### config.mk
export PLATFORM = ihp-sg13g2
export DESIGN_NAME = bus_arbiter_rr
export DESIGN_NICKNAME = d
export VERILOG_FILES = /design/src/rtl/bus_arbiter_rr.sv
export SDC_FILE = /design/constraint.sdc
export NUM_CORES = 1
export LEC_CHECK = 0
export ABC_AREA = 1
export ABC_CLOCK_PERIOD_IN_PS = 1000
export BUFFER_PORTS_ARGS = -buffer_cell sg13g2_buf_2
export CAP_MARGIN = 40
export CORE_AREA = 24 24 87 90
export CTS_CLUSTER_SIZE = 7
export DETAILED_ROUTE_END_ITERATION = 12
export DIE_AREA = 0 0 111 114
export HOLD_SLACK_MARGIN = 0.05
export PLACE_DENSITY = 0.74
export RECOVER_POWER = 25
export SETUP_SLACK_MARGIN = 0.5
export SLEW_MARGIN = 40
export SYNTH_ARGS = -nofsm -noshare
export SYNTH_HDL_FRONTEND = slang
export SYNTH_SLANG_ARGS = --single-unit
### constraint.sdc
create_clock -name clk -period 1 [get_ports clk]
set_input_delay 0.15 -clock clk [delete_from_list [all_inputs] [get_ports clk]]
set_output_delay 0.15 -clock clk [all_outputs]
set_load 0.02 [all_outputs]
### src/rtl/bus_arbiter_rr.sv
// Round-robin shared-bus arbiter with optional hold-time preemption.
// Grants the memory bus to one cache at a time, inserts a one-cycle
// turnaround after every tenure, and advances the round-robin pointer
// past the last owner so that every requester is eventually served.
module bus_arbiter_rr #(
  parameter  int NUM_REQ  = 4,
  parameter  int MAX_HOLD = 8,
  localparam int ID_W     = $clog2(NUM_REQ)
) (
  input  logic               clk,
  input  logic               rst,
  input  logic [NUM_REQ-1:0] req,
  output logic [NUM_REQ-1:0] gnt,
  output logic               bus_busy,
  output logic [ID_W-1:0]    owner_id,
  output logic               preempt
);

  // The hold counter must be able to hold MAX_HOLD itself, since it saturates there.
  localparam int HOLD_W = (MAX_HOLD < 1) ? 1 : $clog2(MAX_HOLD + 1);

  typedef enum logic [1:0] {IDLE, GRANT, TURN} state_t;

  state_t              state, state_next;
  logic [ID_W-1:0]     rr_ptr, rr_ptr_next;
  logic [ID_W-1:0]     owner_next;
  logic [ID_W-1:0]     pick;
  logic                pick_valid;
  logic [HOLD_W-1:0]   hold_cnt, hold_next;
  logic [NUM_REQ-1:0]  gnt_next;
  logic [NUM_REQ-1:0]  owner_mask;
  logic [NUM_REQ-1:0]  others;
  logic                busy_next;
  logic                preempt_next;
  logic                hold_limit;

  // Round-robin search: walk from rr_ptr upward (wrapping); the lowest offset with a request wins.
  always_comb begin
    pick       = '0;
    pick_valid = 1'b0;
    for (int k = NUM_REQ - 1; k >= 0; k--) begin
      if (req[(int'(rr_ptr) + k) % NUM_REQ]) begin
        pick       = ID_W'((int'(rr_ptr) + k) % NUM_REQ);
        pick_valid = 1'b1;
      end
    end
  end

  // Pending requests from cores other than the owner, and whether the owner has used up its tenure.
  always_comb begin
    owner_mask = NUM_REQ'(1) << owner_id;
    others     = req & ~owner_mask;
    hold_limit = (MAX_HOLD != 0) && (hold_cnt == HOLD_W'(MAX_HOLD - 1));
  end

  // Next-state and next-output logic; a release by the owner takes precedence over preemption.
  always_comb begin
    state_next   = state;
    gnt_next     = gnt;
    busy_next    = bus_busy;
    owner_next   = owner_id;
    preempt_next = 1'b0;
    hold_next    = hold_cnt;
    rr_ptr_next  = rr_ptr;
    case (state)
      IDLE: begin
        if (pick_valid) begin
          gnt_next   = NUM_REQ'(1) << pick;
          owner_next = pick;
          hold_next  = '0;
          busy_next  = 1'b1;
          state_next = GRANT;
        end
      end
      GRANT: begin
        if (!req[owner_id]) begin
          gnt_next   = '0;
          busy_next  = 1'b0;
          state_next = TURN;
        end else if (hold_limit && (others != '0)) begin
          gnt_next     = '0;
          busy_next    = 1'b0;
          preempt_next = 1'b1;
          state_next   = TURN;
        end else if (hold_cnt != HOLD_W'(MAX_HOLD)) begin
          hold_next = hold_cnt + 1'b1;
        end
      end
      TURN: begin
        gnt_next    = '0;
        busy_next   = 1'b0;
        rr_ptr_next = ID_W'((int'(owner_id) + 1) % NUM_REQ);
        state_next  = IDLE;
      end
      default: begin
        gnt_next   = '0;
        busy_next  = 1'b0;
        state_next = IDLE;
      end
    endcase
  end

  // State and registered outputs; reset clears everything at the same edge, including a live grant.
  always_ff @(posedge clk) begin
    if (rst) begin
      state    <= IDLE;
      gnt      <= '0;
      bus_busy <= 1'b0;
      owner_id <= '0;
      preempt  <= 1'b0;
      hold_cnt <= '0;
      rr_ptr   <= '0;
    end else begin
      state    <= state_next;
      gnt      <= gnt_next;
      bus_busy <= busy_next;
      owner_id <= owner_next;
      preempt  <= preempt_next;
      hold_cnt <= hold_next;
      rr_ptr   <= rr_ptr_next;
    end
  end

endmodule
==> results of run 1 <==
power groups by stage:
stage / registers (mW) / logic (mW) / clock network, mW
floorplan: 1.00 / 0.368 / 0
global placement: 0.982 / 0.569 / 0
detailed placement: 0.984 / 0.585 / 0
CTS: 0.981 / 0.770 / 0.274
global route: 0.994 / 0.937 / 0.304
finish: 0.987 / 0.863 / 0.275
layout make-up:
cell class                 instances  area, um^2
clock buffer                       7       59.88
clock inverter                     1       5.443
fill                             184       956.2
inverter                          19       143.3
multi-input combinational        112        1109
sequential                        15       747.5
tie                               15       108.9
timing repair buffer              59       673.1
worst max-delay path by stage:
stage,startpoint,to,cells past startpoint
final,rr_ptr[0]$_SDFFE_PP0P_,gnt[0]$_SDFFE_PP0P_,11
after global routing,rr_ptr[0]$_SDFFE_PP0P_,gnt[3]$_SDFFE_PP0P_,10
after CTS,rr_ptr[0]$_SDFFE_PP0P_,gnt[1]$_SDFFE_PP0P_,10
after detailed placement,rr_ptr[0]$_SDFFE_PP0P_,gnt[1]$_SDFFE_PP0P_,10
after global placement,rr_ptr[0]$_SDFFE_PP0P_,gnt[1]$_SDFFE_PP0P_,10
after floorplan,owner_id[0]$_SDFFE_PP0P_,hold_cnt[3]$_SDFFE_PP0P_,12
registers in the layout, summed over array words and instances, names as in the netlist:
register	count
hold_cnt	4
owner_id	2
preempt	1
bus_busy	1
state	1
gnt	4
rr_ptr	2
stage by stage:
| stage | setup WS (ps) | setup TNS (ps) | cell area, um^2 | std cells |
|---|---|---|---|---|
| floorplan | 35.36 | 0 | 2097 | 163 |
| global placement | -41.35 | -131.8 | 2366 | 201 |
| detailed placement | -95.62 | -371.3 | 2366 | 201 |
| CTS | -102.6 | -587.3 | 2751 | 224 |
| global route | -229.2 | -2248 | 2847 | 228 |
| finish | -126.6 | -1158 | 2847 | 228 |
critical path: stages (launching register included):
cell and delay (ps):
dfrbpq_2 290, inv_8 50, nand2_2 40, nand2_2 80, nand2_2 60, nand2_1 50, nand2b_1 50, nand2b_2 90
nor2_1 80, nor2b_2 120, nor2b_1 40, nor2b_1 50
cell usage in the layout, fill, tap and decap left out, drive strengths merged:
cell,synthesis,final
and4,1,1
and2,1,1
dfrbpq,15,15
tiehi,1,15
a21oi,13,13
nor2b,6,6
xnor2,1,1
xor2,1,1
nand4,1,1
inv,19,20
nor2,27,27
o21ai,4,4
nand2,34,34
nand2b,3,3
buf,2,66
nand3,13,13
nor3,7,7
per-layer routing:
layer | vias to the layer above | routed length (um) | global-route usage
Metal2 | 485 | 2667 | 0.1458
Metal4 | 2 | 168 | 0
Metal3 | 43 | 1545 | 0.06394
Metal5 | - | 6 | 0
Metal1 | 626 | - | -
timing repair:
| action | 4_1_cts | 5_1_grt |
|---|---|---|
| setup buffers | 15 | 4 |
| cloned | 0 | 0 |
| endpoints found under the hold margin | 0 | 0 |
| gates resized for setup | 26 | 13 |
| pin swaps | 9 | 14 |
| endpoints found under the setup margin | 23 | 23 |
cell families (layout without fill, tap and decap cells):
kind of cell           count (synthesis)  in the layout  share of synthesized area
XOR/XNOR                               2              2                    0.01467
AND/OR/NAND/NOR                       93             93                     0.4400
buffers and inverters                 21             86                    0.09258
AO/OA/AOI/OAI                         17             17                    0.07791
flip-flops                            15             15                     0.3712
other                                  1             15                   0.003666
==> flow_metrics.py, run 1 <==
metrics = {
    "final_layout": {
        "fin_util": 0.7486,
        "areaGrowthSynthToFinish_pct": 43.81,
        "drive_above_1_share": 0.3991,
        "insertedDiodeCount": 0,
        "nets": 233,
    },
    "route": {
        "drt-wirelength-per-cell_um": 19.24,
        "ant_nets": 0,
        "drcViolationCount": 0,
        "first_pass_iters": 4,
        "drt_iter0_drc": 101,
        "wirelength_mm": 4.387,
        "vias": 1156,
        "via_per_inst": 5.070,
    },
    "place": {
        "hpwl_mm": 2.900,
        "io_buffers": 13,
        "gp_congestion": 0.4773,
    },
    "global_routing": {
        "grt_antenna_before_repair": 0,
        "grt_max_degree": 9,
        "grt_pass1_vias": 1109,
        "grt_pass1_wl_mm": 6.868,
        "globalRouteTotalUtil": 0.04955,
        "overflow": 0,
    },
    "synthesis": {
        "netlist_area_um2": 1980,
        "synth_cell_type_count": 25,
        "synth_seq_cells": 15,
        "syn_avg_cell_area_um2": 13.29,
        "ys_warn_count": 1,
        "synth_top_cell_area_share": 0.3712,
        "seq_area_frac_synth": 0.3712,
        "ys_top_cells_by_area": "dfrbpq_1, nor2_2, nand2_2",
        "ys.flop_type": "dfrbpq_1",
        "synth_common_cells": "nand2_1, nor2_2, dfrbpq_1, nand2_2",
        "synth_most_common_cell": "nand2_1",
        "synth_top_cell_by_area": "dfrbpq_1",
        "synthCells": 149,
    },
    "die": {
        "fp-row-count": 16,
        "boundaryPins": 14,
        "die-area_um2": 12650,
        "die_h_um": 114,
        "coreArea_um2": 3803,
        "tapCellCount": 0,
        "start_util": 0.5205,
        "chipWidth_um": 111,
    },
    "setup_path": {
        "critPathKind": "flip-flop to flip-flop",
        "start_kind": "flip-flop",
        "r2r_end": "gnt[0]$_SDFFE_PP0P_",
        "required_ps": 1060,
        "worstRegToRegCells": 11,
        "arrival_ps": 1190,
        "r2r_start": "rr_ptr[0]$_SDFFE_PP0P_",
        "cp_max_fo": 8,
        "reg2reg_slack_ps": -130,
        "cp-end-kind": "flip-flop",
    },
    "power": {
        "power-per-cell-area_nw_per_um2": 746.4,
        "internal_power_mw": 1.485,
        "power.switching_mw": 0.6394,
        "totalPowerFinal_mw": 2.125,
        "power.leakage_nw": 80.02,
        "clock_power_share": 0.129,
        "combPwrFrac": 0.406,
        "swShare": 0.3009,
        "seqPwrFrac": 0.464,
        "ir_drop_mv": 9.685,
    },
    "timing": {
        "fin_crit_sh": 1.127,
        "rsz0062_at_grt": "true",
        "drv_fanout": 0,
        "relSlewSlack": 0.9334,
        "whs_ps": 116.2,
        "setup_slack_ps": -126.6,
        "min_period_ps": 1127,
        "finalHoldViolCount": 0,
        "timing.fmax_mhz": 887.7,
        "worst_pin_slew_ps": 167.0,
        "setup_viol_count_final": 13,
        "slew_viol_final": 0,
        "finClkSkew_ps": 17.01,
    },
    "clock_tree": {
        "path_clk_slew_ps": 60,
        "cts_tree": "built",
        "cts-htree-levels": 2,
        "holdBufCountCts": 0,
        "clockBufferDepth": 2,
        "cts.sinks": 15,
        "clk_latency_ps": 190,
        "cts-root-buf": "buf_2",
        "cts_buffers": 5,
    },
    "hold_path": {
        "min_path_cells": 2,
        "min_path_type": "input port to flip-flop",
        "hold_end": "gnt[2]$_SDFFE_PP0P_",
        "hp-start": "rst",
    },
    "outcome": {
        "violations": "negative setup slack",
        "status": "complete, but fails checks",
    },
    "job": {
        "max-cap-violations": 0,
    },
}
Power figures use the tool's default switching activity.
==> run 2, diff against run 1 <==
- CORE_AREA: 24 24 87 90 -> unset
- CORE_MARGIN: unset -> 24
- CORE_UTILIZATION: unset -> 41
- CTS_CLUSTER_DIAMETER: unset -> 100
- DIE_AREA: 0 0 111 114 -> unset
- PLACE_DENSITY: 0.74 -> unset
==> flow_metrics.py, run 2 (synthesis results as in run 1) <==
metrics = {
    "outcome": {
        "status": "complete, but fails checks",
        "violations": "negative setup slack",
    },
    "timing": {
        "drv_fanout": 0,
        "rsz0062_at_grt": "true",
        "fin_tns_setup_ps": -954.0,
        "fin_crit_sh": 1.105,
        "setup_viol_count_final": 14,
        "finalHoldViolCount": 0,
        "min_period_ps": 1105,
        "worst_pin_slew_ps": 132.9,
        "slew_viol_final": 0,
        "setup_slack_ps": -104.7,
        "whs_ps": 156.5,
        "timing.fmax_mhz": 905.2,
        "finClkSkew_ps": 11.64,
        "relSlewSlack": 0.9470,
    },
    "global_routing": {
        "grt_pass1_vias": 1170,
        "overflow": 0,
        "grt_pass1_wl_mm": 6.775,
        "grt_max_degree": 9,
        "globalRouteTotalUtil": 0.04349,
        "grt_antenna_before_repair": 0,
    },
    "die": {
        "coreArea_um2": 4442,
        "chipWidth_um": 117.5,
        "fp-row-count": 17,
        "start_util": 0.4457,
        "tapCellCount": 0,
        "die-area_um2": 13800,
        "die_h_um": 117.5,
        "boundaryPins": 14,
    },
    "final_layout": {
        "fillers": 229,
        "fin_cells": 237,
        "largest_registers": "gnt: 4 flops, hold_cnt: 4 flops",
        "final_common_cell": "buf_1",
        "insertedDiodeCount": 0,
        "fin_area_um2": 2930,
        "areaGrowthSynthToFinish_pct": 48.03,
        "nets": 242,
        "drive_above_1_share": 0.4262,
        "final_cell_mix": "buf_1, nor2_2, nand2_2",
        "fin_util": 0.6597,
    },
    "setup_path": {
        "arrival_ps": 1170,
        "required_ps": 1060,
        "start_kind": "flip-flop",
        "cp-end-kind": "flip-flop",
        "reg2reg_slack_ps": -100,
        "critPathKind": "flip-flop to flip-flop",
        "cp_max_fo": 7,
    },
    "clock_tree": {
        "clockBufferDepth": 2,
        "cts.sinks": 15,
        "path_clk_slew_ps": 60,
        "clk_latency_ps": 190,
        "cts_buffers": 5,
        "holdBufCountCts": 0,
        "cts-htree-levels": 2,
        "cts_tree": "built",
        "cts-root-buf": "buf_2",
    },
    "route": {
        "wl_metal2_mm": 2.550,
        "wirelength_mm": 4.382,
        "drcViolationCount": 0,
        "ant_nets": 0,
        "first_pass_iters": 4,
        "drt_iter0_drc": 67,
        "wl_metal4_um": 73,
        "drt-wirelength-per-cell_um": 18.49,
        "via_per_inst": 5.000,
        "routed-wl-metal3_mm": 1.740,
        "vias": 1185,
    },
    "power": {
        "ir_drop_mv": 5.982,
        "totalPowerFinal_mw": 2.153,
        "power-per-cell-area_nw_per_um2": 734.7,
        "power.leakage_nw": 116.9,
    },
    "hold_path": {
        "min_path_type": "input port to flip-flop",
    },
    "place": {
        "gp_congestion": 0.4937,
        "dpl_cell_area_um2": 2359,
        "hpwl_mm": 2.904,
        "place_ws_ps": -83.03,
        "dpl.cell_count": 200,
        "io_buffers": 13,
    },
    "job": {
        "max-cap-violations": 0,
    },
}
run 2: cell types whose count changed in the layout (fill, tap and decap cells not counted), sizes merged:
cell / previous run / this run
buf: 66 / 75
run 2: metal layers:
layer   share of wire  vias to the layer above  GRT usage
Metal5         0.0037                        -          0
Metal4          0.017                        3          0
Metal3           0.40                       21    0.06579
Metal2           0.58                      517     0.1138
Metal1              -                      644          -
run 2: report_power, final:
part / internal (mW) / switching, mW
Combinational: 0.456 / 0.445
Clock: 0.124 / 0.148
Sequential: 0.919 / 0.0616
run 2: path summary, 6_finish.rpt:
path                                          startpoint                       end  depth (start not counted)
worst max register to register  owner_id[0]$_SDFFE_PP0P_    rr_ptr[1]$_SDFFE_PP0P_                         12
worst min-delay path                                 rst  hold_cnt[3]$_SDFFE_PP0P_                          2
worst min register to register  hold_cnt[3]$_SDFFE_PP0P_  hold_cnt[3]$_SDFFE_PP0P_                          2
worst max-delay path            owner_id[0]$_SDFFE_PP0P_    rr_ptr[1]$_SDFFE_PP0P_                         12
run 2: final cells by class:
type	instances	area, um^2	share of cell area
clock buffers	7	59.88	0.02043
clock inverters	1	5.443	0.001858
inverters	19	137.9	0.04706
multi-input cells	112	1145	0.3907
flip-flops and latches	15	749.3	0.2557
tie cells	15	108.9	0.03715
repair buffers	68	723.9	0.2471
run 2: timing repair:
item | CTS | global route
gates cloned | 0 | 0
setup buffers | 24 | 5
setup endpoints to repair | 23 | 23
resized for setup | 26 | 20
pin swaps | 15 | 18
run 2: critical path: stages (launching register included):
cell and delay, ps:
dfrbpq_2 250, inv_4 50, nor2_2 80, buf_1 80, buf_1 70, buf_1 60
buf_1 60, buf_1 60, buf_1 60, buf_2 70, buf_1 60, nor3_1 30
nor2b_1 60
==> run 3, diff against run 2 <==
==> constraint.sdc (replaced) <==
create_clock -name clk -period 1 [get_ports clk]
set_input_delay 0.1 -clock clk [delete_from_list [all_inputs] [get_ports clk]]
set_output_delay 0.1 -clock clk [all_outputs]
set_load 0.02 [all_outputs]
==> flow_metrics.py, run 3 (synthesis results as in run 1) <==
metrics = {
    "clock_tree": {
        "clk_latency_ps": 190,
        "clockBufferDepth": 2,
        "holdBufCountCts": 0,
        "path_clk_slew_ps": 60,
        "cts-root-buf": "buf_2",
        "cts_tree": "built",
        "cts_buffers": 5,
        "cts-htree-levels": 2,
        "cts.sinks": 15,
    },
    "power": {
        "power-per-cell-area_nw_per_um2": 739.8,
        "power.leakage_nw": 118.0,
        "ir_drop_mv": 10.55,
    },
    "die": {
        "start_util": 0.4457,
        "fp-row-count": 17,
        "chipWidth_um": 117.5,
        "tapCellCount": 0,
        "coreArea_um2": 4442,
        "die_h_um": 117.5,
        "boundaryPins": 14,
        "die-area_um2": 13800,
    },
    "setup_path": {
        "cp-startpoint": "owner_id[0]$_SDFFE_PP0P_",
        "r2r_start": "owner_id[0]$_SDFFE_PP0P_",
        "cp-end-kind": "flip-flop",
        "arrival_ps": 1180,
        "cp_max_fo": 3,
        "start_kind": "flip-flop",
        "critPathKind": "flip-flop to flip-flop",
        "required_ps": 1070,
    },
    "outcome": {
        "violations": "negative setup slack",
        "status": "complete, but fails checks",
    },
    "timing": {
        "drv_fanout": 0,
        "setup_slack_ps": -110.8,
        "relSlewSlack": 0.9440,
        "fin_tns_setup_ps": -1068,
        "fin_crit_sh": 1.111,
        "setup_viol_count_final": 13,
        "rsz0062_at_grt": "true",
        "min_period_ps": 1111,
        "timing.fmax_mhz": 900.2,
        "finalHoldViolCount": 0,
        "worst_pin_slew_ps": 140.5,
        "finClkSkew_ps": 11.00,
        "slew_viol_final": 0,
    },
    "route": {
        "drcViolationCount": 0,
        "via_per_inst": 4.987,
        "vias": 1162,
        "drt-wirelength-per-cell_um": 17.86,
        "ant_nets": 0,
        "first_pass_iters": 4,
        "wirelength_mm": 4.162,
        "drt_iter0_drc": 50,
    },
    "global_routing": {
        "grt_pass1_vias": 1173,
        "grt_max_degree": 9,
        "grt_antenna_before_repair": 0,
        "overflow": 0,
        "globalRouteTotalUtil": 0.04290,
        "grt_pass1_wl_mm": 6.696,
    },
    "place": {
        "gp_congestion": 0.4939,
        "hpwl_mm": 2.830,
        "io_buffers": 13,
    },
    "final_layout": {
        "insertedDiodeCount": 0,
        "drive_above_1_share": 0.4464,
        "nets": 238,
        "fillers": 221,
        "multi_input_area_um2": 1145,
        "fin_util": 0.6609,
        "areaGrowthSynthToFinish_pct": 48.30,
        "final_common_cell": "buf_1",
        "register_area_um2": 749.3,
        "final_cell_mix": "buf_1, nor2_2, nand2_2",
        "largest_registers": "gnt: 4 flops, hold_cnt: 4 flops",
    },
    "hold_path": {
        "hp-start": "rst",
        "min_path_type": "input port to flip-flop",
    },
    "job": {
        "max-cap-violations": 0,
    },
}
-- run 3: cell count changes in the layout (fill, tap and decap cells not counted) --
cell     previous run  this run
buf_1              46        39
buf_2              17        18
buf_8              10        12
nor2_1              4         5
nor2_2             23        22
nor2b_1             6         5
nor2b_2             0         1
-- run 3: worst paths after layout --
path         slack (ps)  cells past startpoint                        to
min reg2reg         350                      2  hold_cnt[3]$_SDFFE_PP0P_
min                  90                      2  hold_cnt[2]$_SDFFE_PP0P_
max                -110                     12    rr_ptr[1]$_SDFFE_PP0P_
max reg2reg        -110                     12    rr_ptr[1]$_SDFFE_PP0P_
-- run 3: metal layers --
metal   wire (um)  vias up  part of all wire  global-route usage
Metal1          -      636                 -                   -
Metal4         67        0             0.016                   0
Metal3       1678       22              0.40             0.06605
Metal2       2415      504              0.58              0.1108
Metal5          0        -                 0                   0
-- run 3: critical path, stage by stage, from the launching register on --
cell	delay, ps
dfrbpq_2	230
inv_4	40
nor2_2	80
buf_1	90
buf_1	60
buf_1	60
buf_2	70
buf_1	70
buf_2	80
buf_2	70
buf_2	60
nor3_1	30
nor2b_1	60
-- run 3: layout make-up --
cell class                      instances  share of cell area
Multi-Input combinational cell        112              0.3900
Sequential cell                        15              0.2553
Timing Repair Buffer                   64              0.2485
Inverter                               19             0.04697
Tie cell                               15             0.03708
Clock buffer                            7             0.02040
Clock inverter                          1            0.001854
-- run 3: where the power goes --
part	total, mW	switching, mW	internal (mW)
Combinational	0.920	0.439	0.482
Sequential	0.973	0.0556	0.917
Clock	0.279	0.154	0.124
-- run 3: timing repair --
action	in CTS	in global routing
setup endpoints to repair	23	23
pin swaps	11	14
setup buffers	20	7
resized for setup	30	20
hold endpoints to repair	0	0
-- run 3: through the flow --
| stage | instance area [um^2] | cells | hold slack (ps) | total power, mW | setup slack (ps) |
|---|---|---|---|---|---|
| 2_1_floorplan | 2097 | 163 | 246.6 | 1.369 | 35.36 |
| 3_3_place_gp | 2344 | 198 | 286.3 | 1.543 | -33.01 |
| 3_5_place_dp | 2344 | 198 | 285.2 | 1.556 | -63.02 |
| 4_1_cts | 2789 | 226 | 82.68 | 2.065 | -66.46 |
| 5_1_grt | 2936 | 233 | 75.03 | 2.297 | -204.2 |
| 6_report | 2936 | 233 | 90.85 | 2.172 | -110.8 |
